### src/rtl/fp32_compare.sv
// IEEE-754 binary32 order comparator with registered gt/eq/lt/unordered flags.
// Zeros compare equal regardless of sign; subnormals are compared exactly.
module fp32_compare (
   input  logic        clk,
   input  logic        rst_n,
   input  logic        in_valid,
   input  logic [31:0] a,
   input  logic [31:0] b,
   output logic        out_valid,
   output logic        a_gt_b,
   output logic        a_eq_b,
   output logic        a_lt_b,
   output logic        unordered
);

   logic       w_a_sign;
   logic       w_b_sign;
   logic [7:0] w_a_exp;
   logic [7:0] w_b_exp;
   logic [22:0] w_a_frac;
   logic [22:0] w_b_frac;
   logic [30:0] w_a_mag;
   logic [30:0] w_b_mag;

   assign w_a_sign = a[31];
   assign w_b_sign = b[31];
   assign w_a_exp  = a[30:23];
   assign w_b_exp  = b[30:23];
   assign w_a_frac = a[22:0];
   assign w_b_frac = b[22:0];
   assign w_a_mag  = a[30:0];
   assign w_b_mag  = b[30:0];

   logic w_a_nan;
   logic w_b_nan;
   logic w_a_zero;
   logic w_b_zero;

   assign w_a_nan  = (&w_a_exp) & (|w_a_frac);
   assign w_b_nan  = (&w_b_exp) & (|w_b_frac);
   assign w_a_zero = ~|w_a_mag;
   assign w_b_zero = ~|w_b_mag;

   // Biased exponent sits above the fraction, so the raw magnitude
   // field orders correctly as an unsigned integer, Inf included.
   logic w_mag_gt;
   logic w_mag_eq;

   assign w_mag_gt = w_a_mag > w_b_mag;
   assign w_mag_eq = w_a_mag == w_b_mag;

   logic w_gt;
   logic w_eq;
   logic w_lt;
   logic w_un;

   always_comb begin
      w_gt = 1'b0;
      w_eq = 1'b0;
      w_lt = 1'b0;
      w_un = 1'b0;
      if (w_a_nan || w_b_nan) begin
         w_un = 1'b1;
      end else if (w_a_zero && w_b_zero) begin
         w_eq = 1'b1;
      end else if (w_a_sign != w_b_sign) begin
         w_gt = ~w_a_sign;
         w_lt = w_a_sign;
      end else if (w_mag_eq) begin
         w_eq = 1'b1;
      end else if (!w_a_sign) begin
         w_gt = w_mag_gt;
         w_lt = ~w_mag_gt;
      end else begin
         w_gt = ~w_mag_gt;
         w_lt = w_mag_gt;
      end
   end

   logic r_valid;
   logic r_gt;
   logic r_eq;
   logic r_lt;
   logic r_un;

   // Flags only load on accepted operands so idle cycles leave them stable.
   always_ff @(posedge clk or negedge rst_n) begin
      if (!rst_n) begin
         r_valid <= 1'b0;
         r_gt    <= 1'b0;
         r_eq    <= 1'b0;
         r_lt    <= 1'b0;
         r_un    <= 1'b0;
      end else begin
         r_valid <= in_valid;
         if (in_valid) begin
            r_gt <= w_gt;
            r_eq <= w_eq;
            r_lt <= w_lt;
            r_un <= w_un;
         end
      end
   end

   assign out_valid = r_valid;
   assign a_gt_b    = r_gt;
   assign a_eq_b    = r_eq;
   assign a_lt_b    = r_lt;
   assign unordered = r_un;

endmodule

### config.mk
export PLATFORM = ihp-sg13g2
export DESIGN_NAME = fp32_compare
export DESIGN_NICKNAME = d
export VERILOG_FILES = /design/src/rtl/fp32_compare.sv
export SDC_FILE = /design/constraint.sdc
export NUM_CORES = 1
export LEC_CHECK = 0
export BUFFER_PORTS_ARGS = -buffer_cell sg13g2_buf_2
export CAP_MARGIN = 20
export CELL_PAD_IN_SITES_DETAIL_PLACEMENT = 2
export CELL_PAD_IN_SITES_GLOBAL_PLACEMENT = 2
export CORE_AREA = 18 18 112 115
export CTS_CLUSTER_DIAMETER = 40
export DETAILED_ROUTE_END_ITERATION = 8
export DIE_AREA = 0 0 130 133
export GPL_TIMING_DRIVEN = 0
export PLACE_DENSITY_LB_ADDON = 0.1
export SKIP_LAST_GASP = 1
export SYNTH_ARGS = -nofsm -noshare
export SYNTH_HDL_FRONTEND = slang
export SYNTH_SLANG_ARGS = --single-unit
export TNS_END_PERCENT = 100
### constraint.sdc
create_clock -name clk -period 1.55 [get_ports clk]
set_input_delay 0.31 -clock clk [delete_from_list [all_inputs] [get_ports clk]]
set_output_delay 0.31 -clock clk [all_outputs]
set_load 0.02 [all_outputs]
### After elaboration in Yosys (flattened, before gate mapping)

Cells that the tools add are included.

* logic and storage cells: 37
* output and inout port bits: 5
* register bits after elaboration: 5
* input bits: 67

* order comparisons: 1
* bitwise operators: 4
* eq/ne operators: 2
* reduce and logical (&&, ||, !) cells: 10
* muxes and demuxes: 15

Operators with widths (count)
* $reduce_or A31 Y1: 2
* $reduce_or A23 Y1: 2
* $eq A31 B31 Y1: 1
* $gt A31 B31 Y1: 1
* $reduce_and A8 Y1: 2
* $mux W1: 15
* $and A1 B1 Y1: 2
* $logic_not A1 Y1: 2
* $not A1 Y1: 2
* $logic_and A1 B1 Y1: 1
* $logic_or A1 B1 Y1: 1
* $ne A1 B1 Y1: 1

### Logic depth before layout (Yosys ltp)

Gate-level depths: netlist of the first run.

* word-level depth: 7
* gate-level depth with buffers: 8
* mapped depth without buffers: 8

### Least setup slack after synthesis of the first run

Ideal clock, no wire load.

* path type: in2reg
* start point: in a[15]
* end point: reg r_gt (netlist: a_gt_b)
* data arrival time: 1.195 ns
* buffers on the path: 0
* required time: 1.421 ns
* library setup time: 0.129 ns
* slack: 0.227 ns
* stages on the path: 8
* path through: nor2b_1 -> a221oi_1 -> o21ai_1 -> a21o_1 -> a221oi_1 -> a21oi_1 -> o21ai_1 -> a22oi_1

* word-level cells in the longest chain between the ends: 7
* elaborated cells between the ends (all ways): 14
* classes of those cells: order compare: 1; eq/ne: 1; mux: 5; bitwise: 2; reduce/logical: 5

RTL lines
* start, declared: line 7 `input logic [31:0] a,`
* $gt A31 B31 Y1: line 49 `assign w_mag_gt = w_a_mag > w_b_mag;`
* $not A1 Y1: line 75 `w_gt = ~w_mag_gt;`
* $mux W1: line 71 `end else if (!w_a_sign) begin`
* $mux W1: line 69 `end else if (w_mag_eq) begin`
* $mux W1: line 66 `end else if (w_a_sign != w_b_sign) begin`
* $mux W1: line 64 `end else if (w_a_zero && w_b_zero) begin`
* $mux W1 *: line 62 `if (w_a_nan || w_b_nan) begin`
* end signal, assigned: line 97 `r_gt <= w_gt;`
* end, declared: line 81 `logic r_gt;`

Every way passes the cells marked *; elsewhere a longest branch is shown, timed or not.
A chain may end at the register's enable or synchronous reset.

### Final worst setup path of the first run

* start point: in a[16]
* end point: reg r_lt (netlist: a_lt_b)

* word-level cells in the longest chain between the ends: 7
* elaborated cells between the ends (all ways): 14
* classes of those cells: order compare: 1; eq/ne: 1; mux: 5; bitwise: 2; reduce/logical: 5

RTL lines
* $gt A31 B31 Y1: line 49
* $not A1 Y1: line 73 `w_lt = ~w_mag_gt;`
* $mux W1: line 71
* $mux W1: line 69
* $mux W1: line 66
* $mux W1: line 64
* $mux W1 *: line 62
* end signal, assigned: line 99 `r_lt <= w_lt;`
* end, declared: line 83 `logic r_lt;`

Marked as above.

==> run summary, run 1 <==
Effective utilization at floorplan -> 24.02%
Sequential area share after synthesis -> 11.53%
Max_cap viols -> 0
H-tree depth reported by CTS -> 1
Synth top area cells -> dfrbpq_1, nor4_1, xor2_1
Worst endpoint required time -> 1.58 ns
Period utilization -> 95.32%
Area of the mapped netlist -> 2125 µm²
Final #Nets -> 339
Number of inserted diodes -> 0
Root Buffer -> buf_4
Num rows -> 25
Count of input and output buffers -> 71
CTS buffer count -> 3
CP startpoint kind -> input port
Synth top area share -> 11.53%
Leakage -> 0.3664 µW
DRT Pass-1 Iters -> 4
Min-Delay Startpoint -> in_valid
Seq cells post-synth -> 5
Final Hold Fails -> 0
Proportion of layout cells with a drive suffix above 1 -> 29.89%
FF-to-FF Start -> a_lt_b
Tot GR Track Use -> 6.018%
YS warnings -> 1
Power per cell area -> 193.3 nW/µm²
IO Count -> 72
Post-Layout Cell Count -> 271
Global-route wire length before repair -> 11.98 mm
Reg2Reg Depth -> 3
Top cells by count, synth -> nand2b_1, nor4_1, nor2b_1, o21ai_1, inv_1
Main flop type after synthesis -> dfrbpq_1
Worst Max-Slew Pin Slew -> 0.2548 ns
Maximum VDD drop -> 2510 µV
Tapcell Cnt -> 0
Max_slew headroom -> 89.84%
RD Place Congestion -> 0.5366
Routed len/inst -> 28.52 µm
Critical path endpoint category -> register
Hold path cells -> 1
Chip height -> 133 µm
Placed cells -> 264
Initial drt markers -> 74
Crit Path Class -> in2reg
Cells after synthesis -> 193
Status -> complete, no violations
Worst setup startpoint -> a[16]
Pins over their fanout limit -> 0
Worst slack, placed -> -0.1143 ns
Critical Path AT -> 1.51 ns
Via count -> 1,579
Post-route antenna net violation count -> 0
WHS Endpoint -> out_valid
Syn Nets -> 260
Core Area -> 8845 µm²
Clock-pin slew on the worst setup and hold paths -> 0.03 ns
Crit-path max FO -> 4
Slew Viols, Final -> 0
Initial antenna violation count -> 0
Mapped Avg Cell Area -> 11.01 µm²
Die span in x -> 130 µm
Final setup viols -> 0
Vias in the first global route -> 1,832
Max Freq -> 0.6769 GHz
Clk_skew -> 0 ns
Hold Crit Class -> in2reg
CTS max path bufs -> 2
Grt total ovfl -> 0
TritonCTS clock tree -> built
Final Core Density -> 33.05%
Die Area -> 17,290 µm²
# fillers -> 691
Clock Sinks -> 5
Hold_buf cts -> 0
Largest net degree at the start of global routing -> 6
Critical R2R Capture -> a_lt_b
Setup tns final -> 0 ns
Worst-skew pair later-pin latency -> 0.16 ns
Final routed DRC violation total -> 0
Vias per cell -> 5.827
Top cell type by total area after synthesis -> dfrbpq_1
WL final -> 7.728 mm
Area delta synth->final -> 37.57%
Crit path setup slack, layout -> 0.07258 ns
Library cells used by synthesis -> 23
Reg2Reg Setup Slack -> 0.97 ns
Top-count cell post-synth -> nand2b_1
Min Clock Period, post-route -> 1.477 ns
Detailed placement HPWL -> 6.900 mm
Fin Hold WS -> 0.2771 ns
-- final cells by class --
| type | instances | area (µm²) | area share [%] |
|---|---|---|---|
| Inverter | 17 | 92.53 | 3.166 |
| Multi-Input combinational cell | 171 | 1818 | 62.20 |
| Clock buffer | 3 | 43.55 | 1.490 |
| Sequential cell | 5 | 244.9 | 8.380 |
| Timing Repair Buffer | 74 | 718.5 | 24.58 |
| Clock inverter | 1 | 5.443 | 0.1862 |
-- power breakdown --
part / total [µW] / switching, µW / internal, µW
logic: 265 / 136 / 129
clock network: 109 / 36.4 / 72.4
registers: 191 / 4.30 / 186
total: 565 / 176 / 388
-- state kept, by name, indices dropped and copies added, names as in the netlist --
name	count
a_gt_b	1
a_eq_b	1
unordered	1
out_valid	1
a_lt_b	1
-- routing by layer --
layer / GRT usage [%] / vias to the layer above / routed length (µm)
Metal1: - / 869 / -
Metal2: 15.63 / 708 / 4342
Metal3: 9.334 / 2 / 3378
Metal4: 0 / 0 / 7
Metal5: 0 / - / 0
-- kinds of logic after synthesis --
kind of cell           synth area share (%)
AO/OA/AOI/OAI                         19.12
AND/OR/NAND/NOR                       49.28
XOR/XNOR                              15.71
flip-flops                            11.53
buffers and inverters                 4.356
-- placed cells by master, fill, tap and decap left out, drive strengths merged, types with 5 or more instances in the layout --
cell type,count
nor3,7
nand4,11
dfrbpq,5
o21ai,18
inv,18
buf,77
a21oi,10
xor2,14
nand2b,22
nand2,8
nand3,10
nor4,22
nor2b,20
xnor2,9
-- critical path: stages --
cell      delay (ns)
buf_16          0.06
nand2b_1        0.08
a221oi_1        0.16
buf_2           0.13
o21ai_1         0.07
a21o_1          0.14
a221oi_1        0.23
a21oi_2         0.11
or2_1           0.14
a22oi_1         0.09
-- worst max path at each step --
stage                     endpoint  depth (start not counted)
final                       a_lt_b                         10
after global routing        a_gt_b                         10
after CTS                   a_gt_b                          9
after detailed placement    a_gt_b                          9
after global placement      a_gt_b                          9
after floorplan             a_gt_b                          8
-- metrics by stage --
stage                     cell area [µm²]  total power (µW)
after CTS                            2818             558.7
after detailed placement             2769             448.5
after global placement               2769             445.9
after global routing                 2923             603.2
final                                2923             564.9
after floorplan                      2125             312.1
-- what timing repair did --
item	CTS	global route
resized for setup	0	7
setup buffers	0	3
setup endpoints to repair	0	3
hold endpoints to repair	0	0
Power figures use the tool's default switching activity.
==> run 2: changes to the inputs <==
--- a/config.mk
+++ b/config.mk
@@ -5,7 +5,7 @@
 export SDC_FILE = /design/constraint.sdc
 export NUM_CORES = 1
 export LEC_CHECK = 0
-export BUFFER_PORTS_ARGS = -buffer_cell sg13g2_buf_2
+export BUFFER_PORTS_ARGS = -buffer_cell sg13g2_buf_1
 export CAP_MARGIN = 20
 export CELL_PAD_IN_SITES_DETAIL_PLACEMENT = 2
 export CELL_PAD_IN_SITES_GLOBAL_PLACEMENT = 2
@@ -15,6 +15,7 @@
 export DIE_AREA = 0 0 130 133
 export GPL_TIMING_DRIVEN = 0
 export PLACE_DENSITY_LB_ADDON = 0.1
+export SETUP_SLACK_MARGIN = 0.4
 export SKIP_LAST_GASP = 1
 export SYNTH_ARGS = -nofsm -noshare
 export SYNTH_HDL_FRONTEND = slang
==> run 2 against run 1 <==
Effect of this change:
- sequential cell count did not move
- total power rose by 10%
- via count rose by 4.3%
- register-to-register slack barely moved
- largest power group unchanged
==> run summary, run 2 (synthesis results as in run 1) <==
Tot GR Track Use -> 6.340% (was 6.018%)
CP startpoint kind -> input port (unchanged)
Crit path setup slack, layout -> 0.1206 ns (was 0.07258 ns)
Crit-path max FO -> 4 (unchanged)
Pins over their fanout limit -> 0 (unchanged)
TritonCTS clock tree -> built (unchanged)
Most frequent cells in the layout -> buf_1, nand2b_1, nor2b_1 (was buf_2, nand2b_1, nor2b_1, nor4_1)
Fin Hold WS -> 0.3036 ns (was 0.2771 ns)
Most common cell after layout, fill and taps aside -> buf_1 (was buf_2)
CTS max path bufs -> 2 (unchanged)
Max_slew headroom -> 90.75% (was 89.84%)
Proportion of layout cells with a drive suffix above 1 -> 21.35% (was 29.89%)
RSZ-0062 raised after global routing -> true
Maximum VDD drop -> 1839 µV (was 2510 µV)
Die Area -> 17,290 µm² (unchanged)
Post-Layout Cell Count -> 281 (was 271)
WL final -> 8.214 mm (was 7.728 mm)
Slew Viols, Final -> 0 (unchanged)
Area post-placement -> 2651 µm² (was 2769 µm²)
Final #Nets -> 349 (was 339)
Final Core Density -> 39.63% (was 33.05%)
Post-route antenna net violation count -> 0 (unchanged)
Initial antenna violation count -> 0 (unchanged)
Via count -> 1,647 (was 1,579)
Critical Path AT -> 1.46 ns (was 1.51 ns)
Critical path endpoint category -> register (unchanged)
Clk_skew -> 0 ns (unchanged)
Worst setup startpoint -> a[21] (was a[16])
Max Freq -> 0.6996 GHz (was 0.6769 GHz)
Period utilization -> 92.22% (was 95.32%)
Min Clock Period, post-route -> 1.429 ns (was 1.477 ns)
Max_cap viols -> 0 (unchanged)
Chip height -> 133 µm (unchanged)
Clock-pin slew on the worst setup and hold paths -> 0.03 ns (about the same)
Tapcell Cnt -> 0 (unchanged)
Largest net degree at the start of global routing -> 6 (unchanged)
Worst Max-Slew Pin Slew -> 0.2320 ns (was 0.2548 ns)
Detailed placement HPWL -> 6.764 mm (was 6.900 mm)
Number of inserted diodes -> 0 (unchanged)
CTS buffer count -> 3 (unchanged)
Num rows -> 25 (unchanged)
Reg2Reg Depth -> 3 (unchanged)
Power per cell area -> 177.5 nW/µm² (was 193.3 nW/µm²)
Status -> complete, no violations (unchanged)
Hold path cells -> 1 (unchanged)
Root Buffer -> buf_4 (unchanged)
Initial drt markers -> 90 (was 74)
H-tree depth reported by CTS -> 1 (unchanged)
Critical R2R Capture -> a_lt_b (unchanged)
Global-route wire length before repair -> 12.51 mm (was 11.98 mm)
Final setup viols -> 0 (unchanged)
Die span in x -> 130 µm (unchanged)
Routed len/inst -> 29.23 µm (was 28.52 µm)
Worst endpoint required time -> 1.58 ns (about the same)
Count of input and output buffers -> 71 (unchanged)
DRT Pass-1 Iters -> 4 (unchanged)
Worst slack, placed -> -0.1747 ns (was -0.1143 ns)
Hold Crit Class -> in2reg (unchanged)
Effective utilization at floorplan -> 24.02% (unchanged)
Reg2Reg Setup Slack -> 0.96 ns (was 0.97 ns)
Final instance area -> 3505 µm² (was 2923 µm²)
FF-to-FF Start -> a_lt_b (unchanged)
Hold_buf cts -> 0 (unchanged)
Placed cells -> 264 (unchanged)
Area delta synth->final -> 64.99% (was 37.57%)
IO Count -> 72 (unchanged)
Final Hold Fails -> 0 (unchanged)
Core Area -> 8845 µm² (unchanged)
WHS Endpoint -> out_valid (unchanged)
Worst-skew pair later-pin latency -> 0.16 ns (about the same)
Vias per cell -> 5.861 (was 5.827)
RD Place Congestion -> 0.5709 (was 0.5366)
Grt total ovfl -> 0 (unchanged)
Vias in the first global route -> 1,859 (was 1,832)
Leakage -> 0.3496 µW (was 0.3664 µW)
Min-Delay Startpoint -> in_valid (unchanged)
Crit Path Class -> in2reg (unchanged)
Final routed DRC violation total -> 0 (unchanged)
Clock Sinks -> 5 (unchanged)
[run 2: cell count changes in the layout (fill, tap and decap cells not counted), sizes merged]
cell,before,now
buf,77,87
[run 2: power breakdown]
part / switching, µW / internal (µW) / total, µW
clock: 38.5 / 72.4 / 111
combinational: 146 / 174 / 320
sequential: 4.22 / 186 / 191
[run 2: what timing repair did]
item | 4_1_cts | 5_1_grt
resized for setup | 54 | 32
setup buffers | 10 | 3
pin swaps | 32 | 23
endpoints found under the setup margin | 4 | 4
[run 2: worst max-delay path by stage]
stage / end / depth (start not counted) / slack [ns]
global route: a_gt_b / 10 / -0.01
global placement: a_lt_b / 9 / -0.19
detailed placement: a_gt_b / 9 / -0.17
CTS: a_gt_b / 10 / 0.06
floorplan: a_gt_b / 8 / 0.23
finish: a_gt_b / 10 / 0.12
[run 2: layout make-up]
| class | count | area (µm²) |
|---|---|---|
| clock buffers | 3 | 43.55 |
| clock inverters | 1 | 5.443 |
| fillers | 638 | 5340 |
| inverters | 17 | 92.53 |
| multi-input cells | 171 | 1952 |
| flip-flops and latches | 5 | 244.9 |
| repair buffers | 84 | 1167 |
[run 2: critical path: stages]
cell and delay (ns):
buf_2 0.08, nor4_2 0.17, nand4_1 0.21, buf_1 0.12, nor4_1 0.12, nand2b_1 0.11
nor2b_2 0.11, nor2b_1 0.07, o21ai_1 0.06, a22oi_1 0.10
[run 2: per-layer routing]
layer	track usage [%]	wire (µm)
Metal2	17.55	4745
Metal3	9.053	3440
Metal4	0	28
Metal5	0	0
[run 2: stage by stage]
step	power (µW)	TNS, ns
floorplan	312.1	0
global placement	426.0	-0.3753
detailed placement	427.6	-0.3398
CTS	589.5	0
global route	664.6	-0.01584
finish	622.1	0
==> run 3: changes to the inputs <==
--- a/config.mk
+++ b/config.mk
@@ -7,12 +7,12 @@
 export LEC_CHECK = 0
 export BUFFER_PORTS_ARGS = -buffer_cell sg13g2_buf_1
 export CAP_MARGIN = 20
-export CELL_PAD_IN_SITES_DETAIL_PLACEMENT = 2
-export CELL_PAD_IN_SITES_GLOBAL_PLACEMENT = 2
-export CORE_AREA = 18 18 112 115
+export CELL_PAD_IN_SITES_DETAIL_PLACEMENT = 0
+export CELL_PAD_IN_SITES_GLOBAL_PLACEMENT = 1
+export CORE_AREA = 20 20 102 105
 export CTS_CLUSTER_DIAMETER = 40
 export DETAILED_ROUTE_END_ITERATION = 8
-export DIE_AREA = 0 0 130 133
+export DIE_AREA = 0 0 122 125
 export GPL_TIMING_DRIVEN = 0
 export PLACE_DENSITY_LB_ADDON = 0.1
 export SETUP_SLACK_MARGIN = 0.4
==> run 3 against run 2 <==
Effect of this change:
- clock skew did not move
- largest cell class unchanged
- first-iteration DRC count fell by 31%
- hold slack got worse by 0.013 ns
- routed wire length fell by 18%
- maximum frequency rose by 1.2%
- clock power fell by 6%
- non-clock buffer count fell by 6
- count of clock-buffer cells in the layout did not move
- total power fell by 8.5%
- die area fell by 12%
- worst setup slack improved by 0.017 ns
- global-route usage fell by 0.46 points
==> run summary, run 3 (synthesis results as in run 1) <==
Largest net degree at the start of global routing -> 6 (unchanged)
Via count -> 1,586 (was 1,647)
Worst setup startpoint -> a[15] (was a[21])
Max_cap viols -> 0 (unchanged)
CP startpoint kind -> input port (unchanged)
Termination of the worst setup path -> a_gt_b (unchanged)
Clk_skew -> 0 ns (unchanged)
DRT Pass-1 Iters -> 4 (unchanged)
Initial antenna violation count -> 0 (unchanged)
Area post-placement -> 2651 µm² (unchanged)
Effective utilization at floorplan -> 32.80% (was 24.02%)
Initial drt markers -> 62 (was 90)
Crit path setup slack, layout -> 0.1379 ns (was 0.1206 ns)
Number of inserted diodes -> 0 (unchanged)
Count of input and output buffers -> 71 (unchanged)
Hold_buf cts -> 0 (unchanged)
Grt total ovfl -> 0 (unchanged)
Min Clock Period, post-route -> 1.412 ns (was 1.429 ns)
Metal4 routed WL -> 25 µm (was 28 µm)
Maximum VDD drop -> 2452 µV (was 1839 µV)
Setup tns final -> 0 ns (unchanged)
Combinational Power Share -> 48.4% (was 51.5%)
Worst slack, placed -> -0.1304 ns (was -0.1747 ns)
Most frequent cells in the layout -> buf_1, nand2b_1, nor2b_1, o21ai_1, inv_1 (was buf_1, nand2b_1, nor2b_1)
Slew Viols, Final -> 0 (unchanged)
Routed len/inst -> 24.51 µm (was 29.23 µm)
Vias per cell -> 5.767 (was 5.861)
Worst Max-Slew Pin Slew -> 0.2390 ns (was 0.2320 ns)
Root Buffer -> buf_4 (unchanged)
RD Place Congestion -> 0.5332 (was 0.5709)
TritonCTS clock tree -> built (unchanged)
RSZ-0062 raised after global routing -> true (unchanged)
Critical path endpoint category -> register (unchanged)
Crit Path Class -> in2reg (unchanged)
Crit-path max FO -> 3 (was 4)
Core Area -> 6477 µm² (was 8845 µm²)
Tot GR Track Use -> 5.884% (was 6.340%)
WL final -> 6.740 mm (was 8.214 mm)
Final #Nets -> 343 (was 349)
Internal -> 397.6 µW (was 432.9 µW)
Final setup viols -> 0 (unchanged)
Area delta synth->final -> 48.08% (was 64.99%)
Chip height -> 125 µm (was 133 µm)
Die span in x -> 122 µm (was 130 µm)
Leakage -> 0.2207 µW (was 0.3496 µW)
Metal3 wire length -> 3.194 mm (was 3.440 mm)
Clock Sinks -> 5 (unchanged)
Hold path cells -> 1 (unchanged)
Critical R2R Capture -> a_lt_b (unchanged)
Status -> complete, no violations (unchanged)
Clock-pin slew on the worst setup and hold paths -> 0.03 ns (about the same)
Worst endpoint required time -> 1.58 ns (about the same)
# fillers -> 423 (was 638)
Metal2 WL -> 3.520 mm (was 4.745 mm)
Final Hold Fails -> 0 (unchanged)
Vias in the first global route -> 1,714 (was 1,859)
Reg2Reg Setup Slack -> 0.99 ns (was 0.96 ns)
Critical Path AT -> 1.44 ns (was 1.46 ns)
Detailed placement HPWL -> 5.906 mm (was 6.764 mm)
Switching power -> 171.7 µW (was 188.8 µW)
Switching part of the total power -> 30.14% (was 30.35%)
CTS max path bufs -> 2 (unchanged)
Max_slew headroom -> 90.47% (was 90.75%)
Max Freq -> 0.7082 GHz (was 0.6996 GHz)
Final routed DRC violation total -> 0 (unchanged)
Power per cell area -> 181.0 nW/µm² (was 177.5 nW/µm²)
Flop pwr share -> 33.4% (was 30.6%)
Hold Crit Class -> in2reg (unchanged)
Register area -> 244.9 µm² (unchanged)
Period utilization -> 91.10% (was 92.22%)
Multi-input logic area -> 1934 µm² (was 1952 µm²)
IO Count -> 72 (unchanged)
Post-route antenna net violation count -> 0 (unchanged)
Clock share of power -> 18.2% (was 17.9%)
Global-route wire length before repair -> 10.22 mm (was 12.51 mm)
Pins over their fanout limit -> 0 (unchanged)
Reg2Reg Depth -> 3 (unchanged)
CTS buffer count -> 3 (unchanged)
Tapcell Cnt -> 0 (unchanged)
Proportion of layout cells with a drive suffix above 1 -> 14.91% (was 21.35%)
Num rows -> 21 (was 25)
Most common cell after layout, fill and taps aside -> buf_1 (unchanged)
H-tree depth reported by CTS -> 1 (unchanged)
Die Area -> 15,250 µm² (was 17,290 µm²)
FF-to-FF Start -> a_lt_b (unchanged)
Final instance area -> 3146 µm² (was 3505 µm²)
Worst-skew pair later-pin latency -> 0.15 ns (was 0.16 ns)
[run 3: cell types whose count changed in the layout (fill, tap and decap cells not counted)]
cell and delta:
buf_1 +12, buf_2 -6, buf_16 -5, buf_8 -5
buf_4 -2, nor4_1 +2, nor4_2 -2, nor2b_1 -1
nor2b_2 +1
[run 3: critical path: stages]
cell      delay, ns
buf_16         0.06
nor2b_2        0.08
a221oi_1       0.14
buf_2          0.13
o21ai_1        0.06
a21o_1         0.12
a221oi_1       0.18
a21oi_1        0.14
o21ai_1        0.14
a22oi_1        0.09
[run 3: routing by layer]
layer | GRT usage (%) | share of wire (%) | vias to the layer above
Metal5 | 0 | 0 | -
Metal4 | 0 | 0.37 | 0
Metal2 | 13.70 | 52 | 706
Metal3 | 10.15 | 47 | 8
Metal1 | - | - | 872
[run 3: worst min path at each step]
stage                   start  slack, ns   endpoint
floorplan            in_valid       0.34  out_valid
global placement       a_eq_b       0.31     a_eq_b
detailed placement  unordered       0.31  unordered
CTS                  in_valid       0.29  out_valid
global route         in_valid       0.30  out_valid
finish               in_valid       0.29  out_valid
[run 3: stage by stage]
step           hold WS, ns  util [%]  cells  total power, µW
2_1_floorplan       0.3422         -    193            312.1
3_5_place_dp        0.3123     40.92    264            417.7
5_1_grt             0.2953     48.57    275            607.9
6_report            0.2902     48.57    275            569.5
3_3_place_gp        0.3103     40.92    264            420.0
4_1_cts             0.2939     43.92    273            539.3
[run 3: power groups by stage]
stage,Clock (µW),Sequential (µW),Combinational [µW]
after CTS,106,190,243
final,104,190,276
after global placement,0,192,228
after global routing,115,191,302
after floorplan,0,198,114
after detailed placement,0,192,226
[run 3: repair_timing]
action,4_1_cts,5_1_grt
endpoints found under the setup margin,4,4
resized for setup,13,37
setup buffers,5,2
hold endpoints to repair,0,0
gates cloned,0,0
pin swaps,14,28
[run 3: area by class of cell]
class / instances / share of cell area (%)
clock buffers: 3 / 1.384
clock inverters: 1 / 0.1730
inverters: 17 / 2.941
multi-input cells: 171 / 61.48
flip-flops and latches: 5 / 7.785
repair buffers: 78 / 26.24
